$ cat src/rtl/mmcm_rst_sequencer.sv
// rtl/mmcm_rst_sequencer.sv - MMCM reset pulse, lock qualification and staggered domain reset release
//
// Purpose:
//    Supervises one MMCM from the free-running board clock. After rst_in it
//    pulses the MMCM reset, then waits for LOCKED. LOCKED must stay high for
//    LOCK_STABLE_CYCLES before the per-domain resets are released one by one,
//    lowest index first. If LOCKED does not appear in time, the MMCM is reset
//    again. After MAX_RETRIES timeouts (when non-zero) the block parks in FAIL.
//    If lock is lost after it was seen, every domain goes back into reset and
//    the block waits for lock again without resetting the MMCM.
//
// Ports:
//    clk_in     in   free-running reference clock (never an MMCM output)
//    rst_in     in   synchronous active-high reset
//    mmcm_lock  in   MMCM LOCKED, asynchronous to clk_in
//    mmcm_rst   out  MMCM RST
//    rst_out    out  [NUM_RST] active-high domain resets. Bit i is for clk_out(i)
//    all_ready  out  every domain reset released
//    retry_cnt  out  [8] lock timeouts since rst_in, saturating at 255
//    lock_fail  out  sticky, retries exhausted

module mmcm_rst_sequencer #(
   parameter int NUM_RST             = 7,
   parameter int LOCK_SYNC_STAGES    = 3,
   parameter int MMCM_RST_CYCLES     = 16,
   parameter int LOCK_STABLE_CYCLES  = 1024,
   parameter int LOCK_TIMEOUT_CYCLES = 65536,
   parameter int RST_STAGGER_CYCLES  = 8,
   parameter int MAX_RETRIES         = 0
) (
   input  logic               clk_in,
   input  logic               rst_in,
   input  logic               mmcm_lock,
   output logic               mmcm_rst,
   output logic [NUM_RST-1:0] rst_out,
   output logic               all_ready,
   output logic [7:0]         retry_cnt,
   output logic               lock_fail
);

   localparam int RST_CW = $clog2(MMCM_RST_CYCLES) + 1;
   localparam int STB_CW = $clog2(LOCK_STABLE_CYCLES) + 1;
   localparam int TO_CW  = $clog2(LOCK_TIMEOUT_CYCLES) + 1;
   localparam int STG_CW = $clog2(RST_STAGGER_CYCLES) + 1;

   // Terminal values: each counter compares against the last count value
   // instead of counting past it, so none of them can wrap.
   localparam logic [RST_CW-1:0] RST_LAST = RST_CW'(MMCM_RST_CYCLES - 1);
   localparam logic [STB_CW-1:0] STB_LAST = STB_CW'(LOCK_STABLE_CYCLES - 1);
   localparam logic [TO_CW-1:0]  TO_LAST  = TO_CW'(LOCK_TIMEOUT_CYCLES - 1);
   localparam logic [STG_CW-1:0] STG_LAST = STG_CW'(RST_STAGGER_CYCLES - 1);

   localparam logic [7:0]         MAX_R    = 8'(MAX_RETRIES);
   localparam logic [NUM_RST-1:0] ALL_ONES = '1;

   typedef enum logic [2:0] {
      S_MMCM_RST  = 3'd0,
      S_WAIT_LOCK = 3'd1,
      S_STABLE    = 3'd2,
      S_RELEASE   = 3'd3,
      S_RUN       = 3'd4,
      S_FAIL      = 3'd5
   } state_t;

   state_t                    state_q, state_d;
   logic [LOCK_SYNC_STAGES-1:0] sync_q, sync_d;
   logic [RST_CW-1:0]         rst_cnt_q, rst_cnt_d;
   logic [STB_CW-1:0]         stb_cnt_q, stb_cnt_d;
   logic [TO_CW-1:0]          to_cnt_q, to_cnt_d;
   logic [STG_CW-1:0]         stg_cnt_q, stg_cnt_d;
   logic                      mmcm_rst_q, mmcm_rst_d;
   logic [NUM_RST-1:0]        rst_out_q, rst_out_d;
   logic                      all_ready_q, all_ready_d;
   logic [7:0]                retry_cnt_q, retry_cnt_d;
   logic                      lock_fail_q, lock_fail_d;

   logic                      lock_s;
   logic [7:0]                retry_inc;

   // Only the last synchroniser flop is ever looked at.
   assign lock_s = sync_q[LOCK_SYNC_STAGES-1];

   assign retry_inc = (retry_cnt_q == 8'hFF) ? 8'hFF : retry_cnt_q + 8'd1;

   always_comb begin
      state_d     = state_q;
      sync_d      = {sync_q[LOCK_SYNC_STAGES-2:0], mmcm_lock};
      rst_cnt_d   = rst_cnt_q;
      stb_cnt_d   = stb_cnt_q;
      to_cnt_d    = to_cnt_q;
      stg_cnt_d   = stg_cnt_q;
      mmcm_rst_d  = mmcm_rst_q;
      rst_out_d   = rst_out_q;
      all_ready_d = all_ready_q;
      retry_cnt_d = retry_cnt_q;
      lock_fail_d = lock_fail_q;

      case (state_q)
         S_MMCM_RST: begin
            mmcm_rst_d  = 1'b1;
            rst_out_d   = ALL_ONES;
            all_ready_d = 1'b0;
            if (rst_cnt_q == RST_LAST) begin
               mmcm_rst_d = 1'b0;
               rst_cnt_d  = '0;
               to_cnt_d   = '0;
               state_d    = S_WAIT_LOCK;
            end else begin
               rst_cnt_d = rst_cnt_q + RST_CW'(1);
            end
         end

         S_WAIT_LOCK: begin
            if (lock_s) begin
               stb_cnt_d = '0;
               state_d   = S_STABLE;
            end else if (to_cnt_q == TO_LAST) begin
               // Lock timeout: count it, then either retry or give up.
               retry_cnt_d = retry_inc;
               to_cnt_d    = '0;
               mmcm_rst_d  = 1'b1;
               if ((MAX_RETRIES != 0) && (retry_inc == MAX_R)) begin
                  lock_fail_d = 1'b1;
                  state_d     = S_FAIL;
               end else begin
                  rst_cnt_d = '0;
                  state_d   = S_MMCM_RST;
               end
            end else begin
               to_cnt_d = to_cnt_q + TO_CW'(1);
            end
         end

         S_STABLE: begin
            if (!lock_s) begin
               // A single low sample discards the stability run so far.
               stb_cnt_d = '0;
               to_cnt_d  = '0;
               state_d   = S_WAIT_LOCK;
            end else if (stb_cnt_q == STB_LAST) begin
               // Bit 0 is released on the same edge RELEASE is entered.
               stb_cnt_d = '0;
               stg_cnt_d = '0;
               rst_out_d = ALL_ONES << 1;
               state_d   = S_RELEASE;
            end else begin
               stb_cnt_d = stb_cnt_q + STB_CW'(1);
            end
         end

         S_RELEASE: begin
            if (!lock_s) begin
               rst_out_d   = ALL_ONES;
               all_ready_d = 1'b0;
               stg_cnt_d   = '0;
               to_cnt_d    = '0;
               state_d     = S_WAIT_LOCK;
            end else if (rst_out_q == '0) begin
               all_ready_d = 1'b1;
               stg_cnt_d   = '0;
               state_d     = S_RUN;
            end else if (stg_cnt_q == STG_LAST) begin
               // Shifting in zeros from the bottom releases strictly in index order.
               stg_cnt_d = '0;
               rst_out_d = rst_out_q << 1;
            end else begin
               stg_cnt_d = stg_cnt_q + STG_CW'(1);
            end
         end

         S_RUN: begin
            if (!lock_s) begin
               rst_out_d   = ALL_ONES;
               all_ready_d = 1'b0;
               to_cnt_d    = '0;
               state_d     = S_WAIT_LOCK;
            end
         end

         S_FAIL: begin
            // Terminal until rst_in: lock is deliberately ignored here.
            mmcm_rst_d  = 1'b1;
            rst_out_d   = ALL_ONES;
            all_ready_d = 1'b0;
            lock_fail_d = 1'b1;
         end

         default: begin
            mmcm_rst_d  = 1'b1;
            rst_out_d   = ALL_ONES;
            all_ready_d = 1'b0;
            rst_cnt_d   = '0;
            state_d     = S_MMCM_RST;
         end
      endcase
   end

   always_ff @(posedge clk_in) begin
      if (rst_in) begin
         state_q     <= S_MMCM_RST;
         sync_q      <= '0;
         rst_cnt_q   <= '0;
         stb_cnt_q   <= '0;
         to_cnt_q    <= '0;
         stg_cnt_q   <= '0;
         mmcm_rst_q  <= 1'b1;
         rst_out_q   <= ALL_ONES;
         all_ready_q <= 1'b0;
         retry_cnt_q <= 8'd0;
         lock_fail_q <= 1'b0;
      end else begin
         state_q     <= state_d;
         sync_q      <= sync_d;
         rst_cnt_q   <= rst_cnt_d;
         stb_cnt_q   <= stb_cnt_d;
         to_cnt_q    <= to_cnt_d;
         stg_cnt_q   <= stg_cnt_d;
         mmcm_rst_q  <= mmcm_rst_d;
         rst_out_q   <= rst_out_d;
         all_ready_q <= all_ready_d;
         retry_cnt_q <= retry_cnt_d;
         lock_fail_q <= lock_fail_d;
      end
   end

   assign mmcm_rst  = mmcm_rst_q;
   assign rst_out   = rst_out_q;
   assign all_ready = all_ready_q;
   assign retry_cnt = retry_cnt_q;
   assign lock_fail = lock_fail_q;

endmodule
$ cat config.mk
export PLATFORM = asap7
export DESIGN_NAME = mmcm_rst_sequencer
export DESIGN_NICKNAME = d
export VERILOG_FILES = /design/src/rtl/mmcm_rst_sequencer.sv
export SDC_FILE = /design/constraint.sdc
export NUM_CORES = 1
export LEC_CHECK = 0
export ABC_CLOCK_PERIOD_IN_PS = 290
export BUFFER_PORTS_ARGS = -buffer_cell BUFx2_ASAP7_75t_R
export CAP_MARGIN = 15
export CORE_ASPECT_RATIO = 1.75
export CORE_MARGIN = 1
export CORE_UTILIZATION = 55
export CORNER = TC
export CTS_CLUSTER_DIAMETER = 25
export DETAILED_ROUTE_END_ITERATION = 6
export PLACE_DENSITY = 0.89
export SYNTH_ARGS = -nofsm -noshare
export SYNTH_HDL_FRONTEND = slang
export SYNTH_SLANG_ARGS = --single-unit
$ cat constraint.sdc
# times in ps, capacitances in fF
create_clock -name clk_in -period 290 [get_ports clk_in]
set_input_delay 58 -clock clk_in [delete_from_list [all_inputs] [get_ports clk_in]]
set_output_delay 58 -clock clk_in [all_outputs]
set_load 5 [all_outputs]
==> impl_metrics.toml, run 1 <==
[drt]
via_per_inst = 6.789
ant_nets = 0
routed-wl-m3_um = 582
initialDrtViolationCount = 82
drtPass1Iterations = 4
wl_per_cell_um = 1.771
wirelength_um = 976
drc = 0
wl_m4_um = 58
vias = 3741
m2_length_um = 306

[logic_synthesis]
synth.area.top_cells = "DFFHQNx1, AO31x2, INVx1, OR4x1, AO21x1"
ys.warnings.count = 1
syn_avg_cell_area_um2 = 0.1285
synth_async_sr_flop_share_pct = 0
syn-cell-area_um2 = 49.73
synthCells = 387
synth_top_area_share_pct = 35.77
yosys.area.top_type = "DFFHQNx1"
synth_cell_types = 33
synth-seq-area-share_pct = 35.77
ys_seq_elements = 61
syn_nets = 390
ys.flop_type = "DFFHQNx1"

[clock_network]
insertion_delay_ps = 63
cts_max_level = 3
cts_buffers = 9
cts_sinks = 61
cts_tree = "done"
cts_root_buffer = "BUFx4"
cts.clk_slew.worst_paths_ps = 20
clk_path_buf_depth = 2

[power_and_ir_drop]
p_leak_nw = 61.23
power_w = 0.0005517
irDropWorstVdd_uv = 2430
powerDensity_nw_per_um2 = 9240

[die]
dieWidth_um = 9.188
initial_core_util_pct = 56.18
io-pin-count = 21
die-area_um2 = 134.0
core_area_um2 = 88.53
die_height_um = 14.58
num_rows = 46

[global_route]
grt_max_degree = 18
grt_usage_pct = 9.149
grt_pass1_wl_um = 1584
grt_pass1_vias = 3587
grt-ovfl-total = 0

[final_layout]
fin_util_pct = 67.44
layout-drive-gt1-share_pct = 38.13
area_delta_synth_final_pct = 20.05
nNetsFinal = 457
n_antenna_cell = 0

[sta]
slew_violations = 0
hold_violations = 0
fmaxAchievable_mhz = 3420
post-route-min-period_ps = 292.4
slew_headroom_pct = 73.78
finalCritPeriodShare_pct = 100.8
worst_clock_skew_ps = 4.361
tightestPinTransition_ps = 83.89
rsz0062_at_grt = "yes"
finalSetupViolCount = 1
setup_ws_ps = -2.418

[critical_path]
critical_path_required_ps = 348
path_max_fanout = 8
critPathArrivalTime_ps = 350
critPathKind = "register to register"
endpoint_kind = "register"
critPathLaunchType = "register"

[placed_design]
dp_hpwl_um = 706.4
post-place-ws_ps = 0.6804
port_buffers = 20
gp_congestion = 0.5817

[worst_hold_path]
min_path_type = "primary input to register"

[status]
failed_checks = "setup timing"
status = "complete, but fails checks"

[job]
cap_violations = 0
## power breakdown
group / internal, W / switching (W)
Clock: 0.000154 / 0.0000917
Sequential: 0.000253 / 0.00000274
Combinational: 0.0000204 / 0.0000298
Total: 0.000427 / 0.000124
## stage by stage
step / hold slack, ps / cell area, µm² / instances / setup TNS, ps
2_1_floorplan: 48.86 / 49.76 / 387 / -54.98
3_5_place_dp: 49.61 / 56.73 / 529 / 0
6_report: 14.19 / 59.71 / 551 / -2.418
4_1_cts: 13.54 / 59.50 / 549 / -3.960
5_1_grt: 11.13 / 59.71 / 551 / -6.857
3_3_place_gp: 49.04 / 56.73 / 529 / 0
## flip-flops by register name, summed over array words and instances, names as in the netlist
| register | flops |
|---|---|
| state_q | 3 |
| retry_cnt | 8 |
| stg_cnt_q | 4 |
| lock_fail | 1 |
| rst_out | 7 |
| mmcm_rst | 1 |
| to_cnt_q | 17 |
| stb_cnt_q | 11 |
| all_ready | 1 |
| rst_cnt_q | 5 |
| sync_q | 3 |
## metal layers
metal | vias up | GRT usage [%] | part of all wire [%]
M4 | 42 | 2.490 | 5.9
M7 | - | 0 | 0
M2 | 2005 | 15.66 | 31
M6 | 0 | 0 | 0
M1 | 1507 | - | -
M3 | 185 | 22.50 | 60
M5 | 2 | 3.080 | 3.1
## synthesized netlist by cell type (9+ instances only)
cell      instances
AO21x1           24
OR3x1            20
NAND2x1          21
OAI21x1          18
OA21x2           16
DFFHQNx1         61
OR4x1            22
AND3x1           18
NOR2x1           14
AO31x2           10
AOI21x1           9
BUFx2            14
OA211x2          17
AND2x2           15
INVx1            52
## cell type report
class | count | area, µm²
timing repair buffer | 72 | 6.065
multi-input combinational | 258 | 28.55
inverter | 52 | 2.304
sequential | 61 | 17.79
fill | 403 | 28.82
clock buffer | 16 | 2.318
tap | 92 | 2.683
## path summary, 6_finish.rpt
| kind | from | endpoint | slack (ps) | depth (start not counted) |
|---|---|---|---|---|
| setup reg to reg | stb_cnt_q[4]$_SDFFE_PP0P_ | rst_out[0]$_SDFFE_PP1P_ | -2 | 5 |
| hold / removal | mmcm_lock | sync_q[0]$_SDFF_PP0_ | 14 | 2 |
| setup / recovery | stb_cnt_q[4]$_SDFFE_PP0P_ | rst_out[0]$_SDFFE_PP1P_ | -2 | 5 |
| hold reg to reg | sync_q[0]$_SDFF_PP0_ | sync_q[1]$_SDFF_PP0_ | 50 | 1 |
## worst max-delay path: stages, from the launching register on
cell and delay, ps:
DFFHQNx1 55, OR5x1 53, OR5x1 63, AND3x4 43
OR5x1 47, AO21x2 25
## timing repair
item,CTS,global route
setup endpoints to repair,1,7
hold buffers,0,0
resized for setup,1,1
pin swaps,5,2
setup buffers,4,1
gates cloned,0,1
## placed cells by master, fill, tap and decap left out, types with 3 or more instances in the layout
cell type and count:
BUFx10 4, AOI211x1 6, OR5x1 8, AO21x1 24, XOR2x2 3, AOI21x1 9, BUFx3 51, AND2x2 15
AND3x1 18, OR3x1 19, XNOR2x2 5, DFFHQNx1 61, BUFx4 9, INVx1 50, NOR2x1 14, OR2x2 8
OA211x2 17, BUFx2 22, NAND2x1 21, AND4x1 8, OAI21x1 18, OR4x1 22, OA21x2 17, AO31x2 10
## cells by family after synthesis
kind of cell / synth area share (%)
buffers and inverters: 7.271
xor gates and xnor gates: 2.580
and+or+nand+nor: 27.12
AOI/OAI and AO/OA: 27.26
DFF: 35.77
Power figures use the tool's default switching activity.
==> run 2, diff against run 1 <==
- CORE_ASPECT_RATIO: 1.75 -> 1.5
==> impl_metrics.toml, run 2 (same netlist as run 1, synthesis figures left out) <==
[critical_path]
r2r_start = "stb_cnt_q[8]$_SDFFE_PP0P_"
critPathArrivalTime_ps = 347
critPathLaunch = "stb_cnt_q[8]$_SDFFE_PP0P_"
r2r_cells = 5
cpMostUsedCell = "OR5x1"
path_max_fanout = 8
rrSetupSlack_ps = 0.8
critPathLaunchType = "register"
crit_path_end = "rst_out[0]$_SDFFE_PP1P_"
slowest_delay_ps = 62
path_cells = "OR5x1, OR5x1, AND3x4, OR5x1, AO21x2"
critical_path_required_ps = 348
r2r_end = "rst_out[0]$_SDFFE_PP1P_"
endpoint_kind = "register"
slowest_stage = "OR5x1"
critPathKind = "register to register"

[drt]
via_per_inst = 6.852
drc = 0
initialDrtViolationCount = 37
wl_per_cell_um = 1.686
ant_nets = 0
wirelength_um = 914
drtPass1Iterations = 4
vias = 3714

[die]
core_area_um2 = 87.57
io-pin-count = 21
initial_core_util_pct = 56.79
dieWidth_um = 9.764
die_height_um = 13.65
num_rows = 42
die-area_um2 = 133.2

[final_layout]
nNetsFinal = 456
area_delta_synth_final_pct = 18.29
layout_commonest_cell = "DFFHQNx1"
largest_reg_flops = 17
fin_cells = 542
n_antenna_cell = 0
final_area_um2 = 58.83
max_flop_register = "to_cnt_q"
layout-drive-gt1-share_pct = 38.21
final_cell_mix = "DFFHQNx1, INVx1, BUFx3, AO21x1, BUFx2"

[placed_design]
dp_hpwl_um = 682.9
gp_congestion = 0.5837
port_buffers = 20
placed_cell_area_um2 = 56.44
numPlacedInstances = 519

[clock_network]
cts_max_level = 3
cts_tree = "done"
cts_sinks = 61
cts.clk_slew.worst_paths_ps = 21
cts_root_buffer = "BUFx4"
clk_path_buf_depth = 2
cts_buffers = 9
insertion_delay_ps = 62

[sta]
tightestPinTransition_ps = 81.98
fmaxAchievable_mhz = 3458
finalSetupViolCount = 0
slew_headroom_pct = 74.38
post-route-min-period_ps = 289.2
finalCritPeriodShare_pct = 99.71
rsz0062_at_grt = "yes"
slew_violations = 0
hold_violations = 0
hold_ws_ps = 13.12
worst_clock_skew_ps = 4.354

[power_and_ir_drop]
p_leak_nw = 60.33
irDropWorstVdd_uv = 3059
powerDensity_nw_per_um2 = 8312

[status]
status = "finished clean"

[worst_hold_path]
min_path_type = "primary input to register"

[global_route]
grt_usage_pct = 8.839
grt_max_degree = 18
grt_pass1_wl_um = 1532
grt-ovfl-total = 0
grt_pass1_vias = 3577

[job]
cap_violations = 0
==> run 2: worst min-delay path by stage <==
stage | startpoint | to | slack (ps) | depth (start not counted)
after floorplan | sync_q[0]$_SDFF_PP0_ | sync_q[1]$_SDFF_PP0_ | 49 | 1
after global placement | sync_q[1]$_SDFF_PP0_ | sync_q[2]$_SDFF_PP0_ | 50 | 1
after detailed placement | sync_q[1]$_SDFF_PP0_ | sync_q[2]$_SDFF_PP0_ | 49 | 1
after CTS | mmcm_lock | sync_q[0]$_SDFF_PP0_ | 12 | 2
after global routing | mmcm_lock | sync_q[0]$_SDFF_PP0_ | 9 | 2
final | mmcm_lock | sync_q[0]$_SDFF_PP0_ | 13 | 2
==> run 2: layout make-up <==
class	count	area, µm²
fill	394	28.74
multi-input combinational	257	28.45
sequential	61	17.80
timing repair buffer	72	6.182
tap	84	2.449
inverter	52	2.304
clock buffer	14	1.458
clock inverter	2	0.1895
==> run 2: critical path, delay by kind of cell (launching register included) <==
family | cells | cell delay, ps
AND/OR/NAND/NOR | 4 | 204
flip-flops | 1 | 55
AO/OA/AOI/OAI | 1 | 25
==> run 2: where the power goes <==
group | leakage, nW | internal (W) | total [W] | switching, W
Sequential | 13.4 | 0.000253 | 0.000256 | 0.00000290
Clock | 1.95 | 0.0000900 | 0.000183 | 0.0000925
Combinational | 45.0 | 0.0000211 | 0.0000504 | 0.0000293
Total | 60.3 | 0.000364 | 0.000489 | 0.000125
==> run 2: stage by stage <==
stage,setup slack (ps),total power (W),util [%],setup TNS [ps]
finish,0.8437,0.0004890,67.18,0
CTS,-1.816,0.0004896,66.65,-1.816
global route,-2.883,0.0005011,67.18,-2.883
floorplan,-7.621,0.0003058,-,-54.98
global placement,5.488,0.0003156,64.45,0
detailed placement,1.488,0.0003161,64.45,0
==> run 2: what timing repair did <==
item / 4_1_cts / 5_1_grt
pin swaps: 5 / 8
setup buffers: 2 / 5
hold buffers: 0 / 0
resized for setup: 1 / 2
endpoints found under the hold margin: 0 / 0
setup endpoints to repair: 1 / 15
==> run 2: routing by layer <==
| metal | global-route usage, % | share of wire [%] | wire [µm] | vias to the layer above |
|---|---|---|---|---|
| M7 | 0 | 0 | 0 | - |
| M4 | 2.195 | 6.7 | 61 | 34 |
| M2 | 16.07 | 33 | 305 | 1987 |
| M5 | 3.915 | 3.2 | 29 | 0 |
| M6 | 0 | 0 | 0 | 0 |
| M3 | 20.50 | 57 | 517 | 190 |
| M1 | - | - | - | 1503 |
==> run 3, diff against run 2 <==
- ABC_AREA: default -> 1
- CORE_UTILIZATION: 55 -> 56
- PLACE_DENSITY: 0.89 -> 0.9
==> impl_metrics.toml, run 3 <==
[logic_synthesis]
yosys-top-cells-count = "NAND2x1, DFFHQNx1, INVx1"
synth_fa_ha_area_share_pct = 0.2333
synth_top_area_share_pct = 31.63
synth_xor_xnor_area_share_pct = 3.163
synth_cell_types = 33
yosys.area.top_type = "DFFHQNx1"
synth-seq-area-share_pct = 31.63
synth_compound_area_share_pct = 23.65
ys_seq_elements = 61
ys.warnings.count = 1
synthCells = 451
ys.flop_type = "DFFHQNx1"
syn_nets = 454
syn_avg_cell_area_um2 = 0.1247
synth-simple-area-share_pct = 33.39
synth_most_common_cell = "NAND2x1"
synth_comb_area_leader = "simple AND/OR/NAND/NOR gates"
syn-cell-area_um2 = 56.24
synth.area.top_cells = "DFFHQNx1, AOI21x1, NAND2x1, OAI21x1, NOR2x1"
synth_async_sr_flop_share_pct = 0

[clock_network]
cts_sinks = 61
holdBufCountCts = 0
cts_tree = "done"
cts_buffers = 9
cts.clk_slew.worst_paths_ps = 21
cts_root_buffer = "BUFx4"
cts_max_level = 3
insertion_delay_ps = 63
clk_path_buf_depth = 2

[sta]
worst_clock_skew_ps = 4.354
hold_ws_ps = 14.43
tightestPinTransition_ps = 89.52
fmaxAchievable_mhz = 3502
hold_violations = 0
slew_violations = 0
finalSetupViolCount = 0
finalCritPeriodShare_pct = 98.46
post-route-min-period_ps = 285.5
slew_headroom_pct = 72.03

[global_route]
grt-ovfl-total = 0
grt_max_degree = 20
grt_usage_pct = 8.541
grt_pass1_wl_um = 1593
grt_pass1_vias = 3701

[critical_path]
r2r_start = "state_q[2]$_SDFFE_PP0P_"
endpoint_kind = "register"
critPathArrivalTime_ps = 335
critPathKind = "register to register"
r2r_end = "rst_out[5]$_SDFFE_PP1P_"
rrSetupSlack_ps = 4
critPathLaunchType = "register"
path_max_fanout = 7
r2r_cells = 8
critical_path_required_ps = 339

[drt]
wirelength_um = 935
via_per_inst = 6.191
ant_nets = 0
drc = 0
routed-wl-m3_um = 541
initialDrtViolationCount = 45
highest_layer = "M5"
m2_length_um = 314
drtPass1Iterations = 3
wl_per_cell_um = 1.566
vias = 3696
wl_m4_um = 53

[placed_design]
dp_hpwl_um = 731.2
gp_congestion = 0.6101
port_buffers = 20

[power_and_ir_drop]
powerDensity_nw_per_um2 = 9530
p_leak_nw = 59.46
power_w = 0.0006128
irDropWorstVdd_uv = 2911

[die]
num_rows = 45
io-pin-count = 21
die_height_um = 14.27
die-area_um2 = 145.3
initial_core_util_pct = 56.76
core_area_um2 = 99.07
dieWidth_um = 10.18

[final_layout]
n_antenna_cell = 0
layout-drive-gt1-share_pct = 27.81
max_flop_register = "to_cnt_q"
largest_reg_flops = 17
n_fill_cell = 470
nNetsFinal = 505
layout_commonest_cell = "DFFHQNx1"
multi_input_area_um2 = 34.16
final_cell_mix = "DFFHQNx1, NAND2x1, INVx1, NOR2x1, AOI21x1"
area_delta_synth_final_pct = 14.34
fin_util_pct = 64.90
seqCellArea_um2 = 17.79

[worst_hold_path]
min_path_cells = 2
hold_start = "mmcm_lock"
worstHoldEndpoint = "sync_q[0]$_SDFF_PP0_"
min_path_type = "primary input to register"

[status]
status = "finished clean"

[job]
cap_violations = 0
-- run 3: cell count changes after synthesis, sizes merged, moves of 10 or more --
cell | before | now
AOI21 | 9 | 47
OR4 | 22 | 3
AO31 | 10 | 0
OA211 | 17 | 2
OR3 | 20 | 5
NAND2 | 21 | 66
INV | 52 | 63
OAI21 | 18 | 41
NOR2 | 14 | 55
AO21 | 26 | 13
-- run 3: cell type report --
class / count / area share, %
Sequential cell: 61 / 27.66
Clock buffer: 15 / 3.084
Tap cell: 90 / 4.082
Multi-Input combinational cell: 312 / 53.13
Timing Repair Buffer: 55 / 7.302
Clock inverter: 1 / 0.1134
Inverter: 63 / 4.626
-- run 3: worst max-delay path by stage --
stage,from,endpoint,cells after the start
after detailed placement,state_q[0]$_SDFFE_PP0P_,rst_out[6]$_SDFFE_PP1P_,8
after CTS,state_q[0]$_SDFFE_PP0P_,rst_out[4]$_SDFFE_PP1P_,8
after floorplan,state_q[0]$_SDFFE_PP0P_,stb_cnt_q[1]$_SDFFE_PP0P_,10
after global placement,state_q[0]$_SDFFE_PP0P_,rst_out[1]$_SDFFE_PP1P_,8
after global routing,state_q[2]$_SDFFE_PP0P_,rst_out[4]$_SDFFE_PP1P_,8
final,state_q[2]$_SDFFE_PP0P_,rst_out[5]$_SDFFE_PP1P_,8
-- run 3: report_power, final --
group / internal, W / switching [W]
Sequential: 0.000261 / 0.00000729
Clock: 0.000128 / 0.0000923
Combinational: 0.0000420 / 0.0000825
-- run 3: critical path, stage by stage (launching register included) --
cell and delay (ps):
DFFHQNx1 67, INVx2 32, NOR2x1 24, AND3x1 34, NAND2x1 25, NAND2x1 21, NOR2x2 29, OAI21x1 20
NAND2x1 16
-- run 3: through the flow --
step / instances / setup WS, ps / instance area (µm²) / TNS [ps]
floorplan: 451 / 7.587 / 56.24 / 0
global placement: 579 / 11.34 / 61.89 / 0
detailed placement: 579 / 5.448 / 61.89 / 0
CTS: 595 / 2.265 / 63.95 / 0
global route: 597 / -3.321 / 64.30 / -8.338
finish: 597 / 4.457 / 64.30 / 0
-- run 3: cells by family after synthesis --
| family | count (synthesis) |
|---|---|
| AOI/OAI and AO/OA | 116 |
| buffers and inverters | 78 |
| adders and majority gates | 1 |
| xor gates and xnor gates | 11 |
| DFF | 61 |
| and+or+nand+nor | 184 |
-- run 3: what timing repair did --
action / in CTS / in global routing
resized for setup: 0 / 3
setup endpoints to repair: 0 / 11
setup buffers: 0 / 2
-- run 3: layer usage --
layer	global-route usage, %	up-vias
M7	0	-
M6	0	0
M5	3.249	0
M4	2.155	23
M3	19.68	129
M2	15.77	2000
M1	-	1544
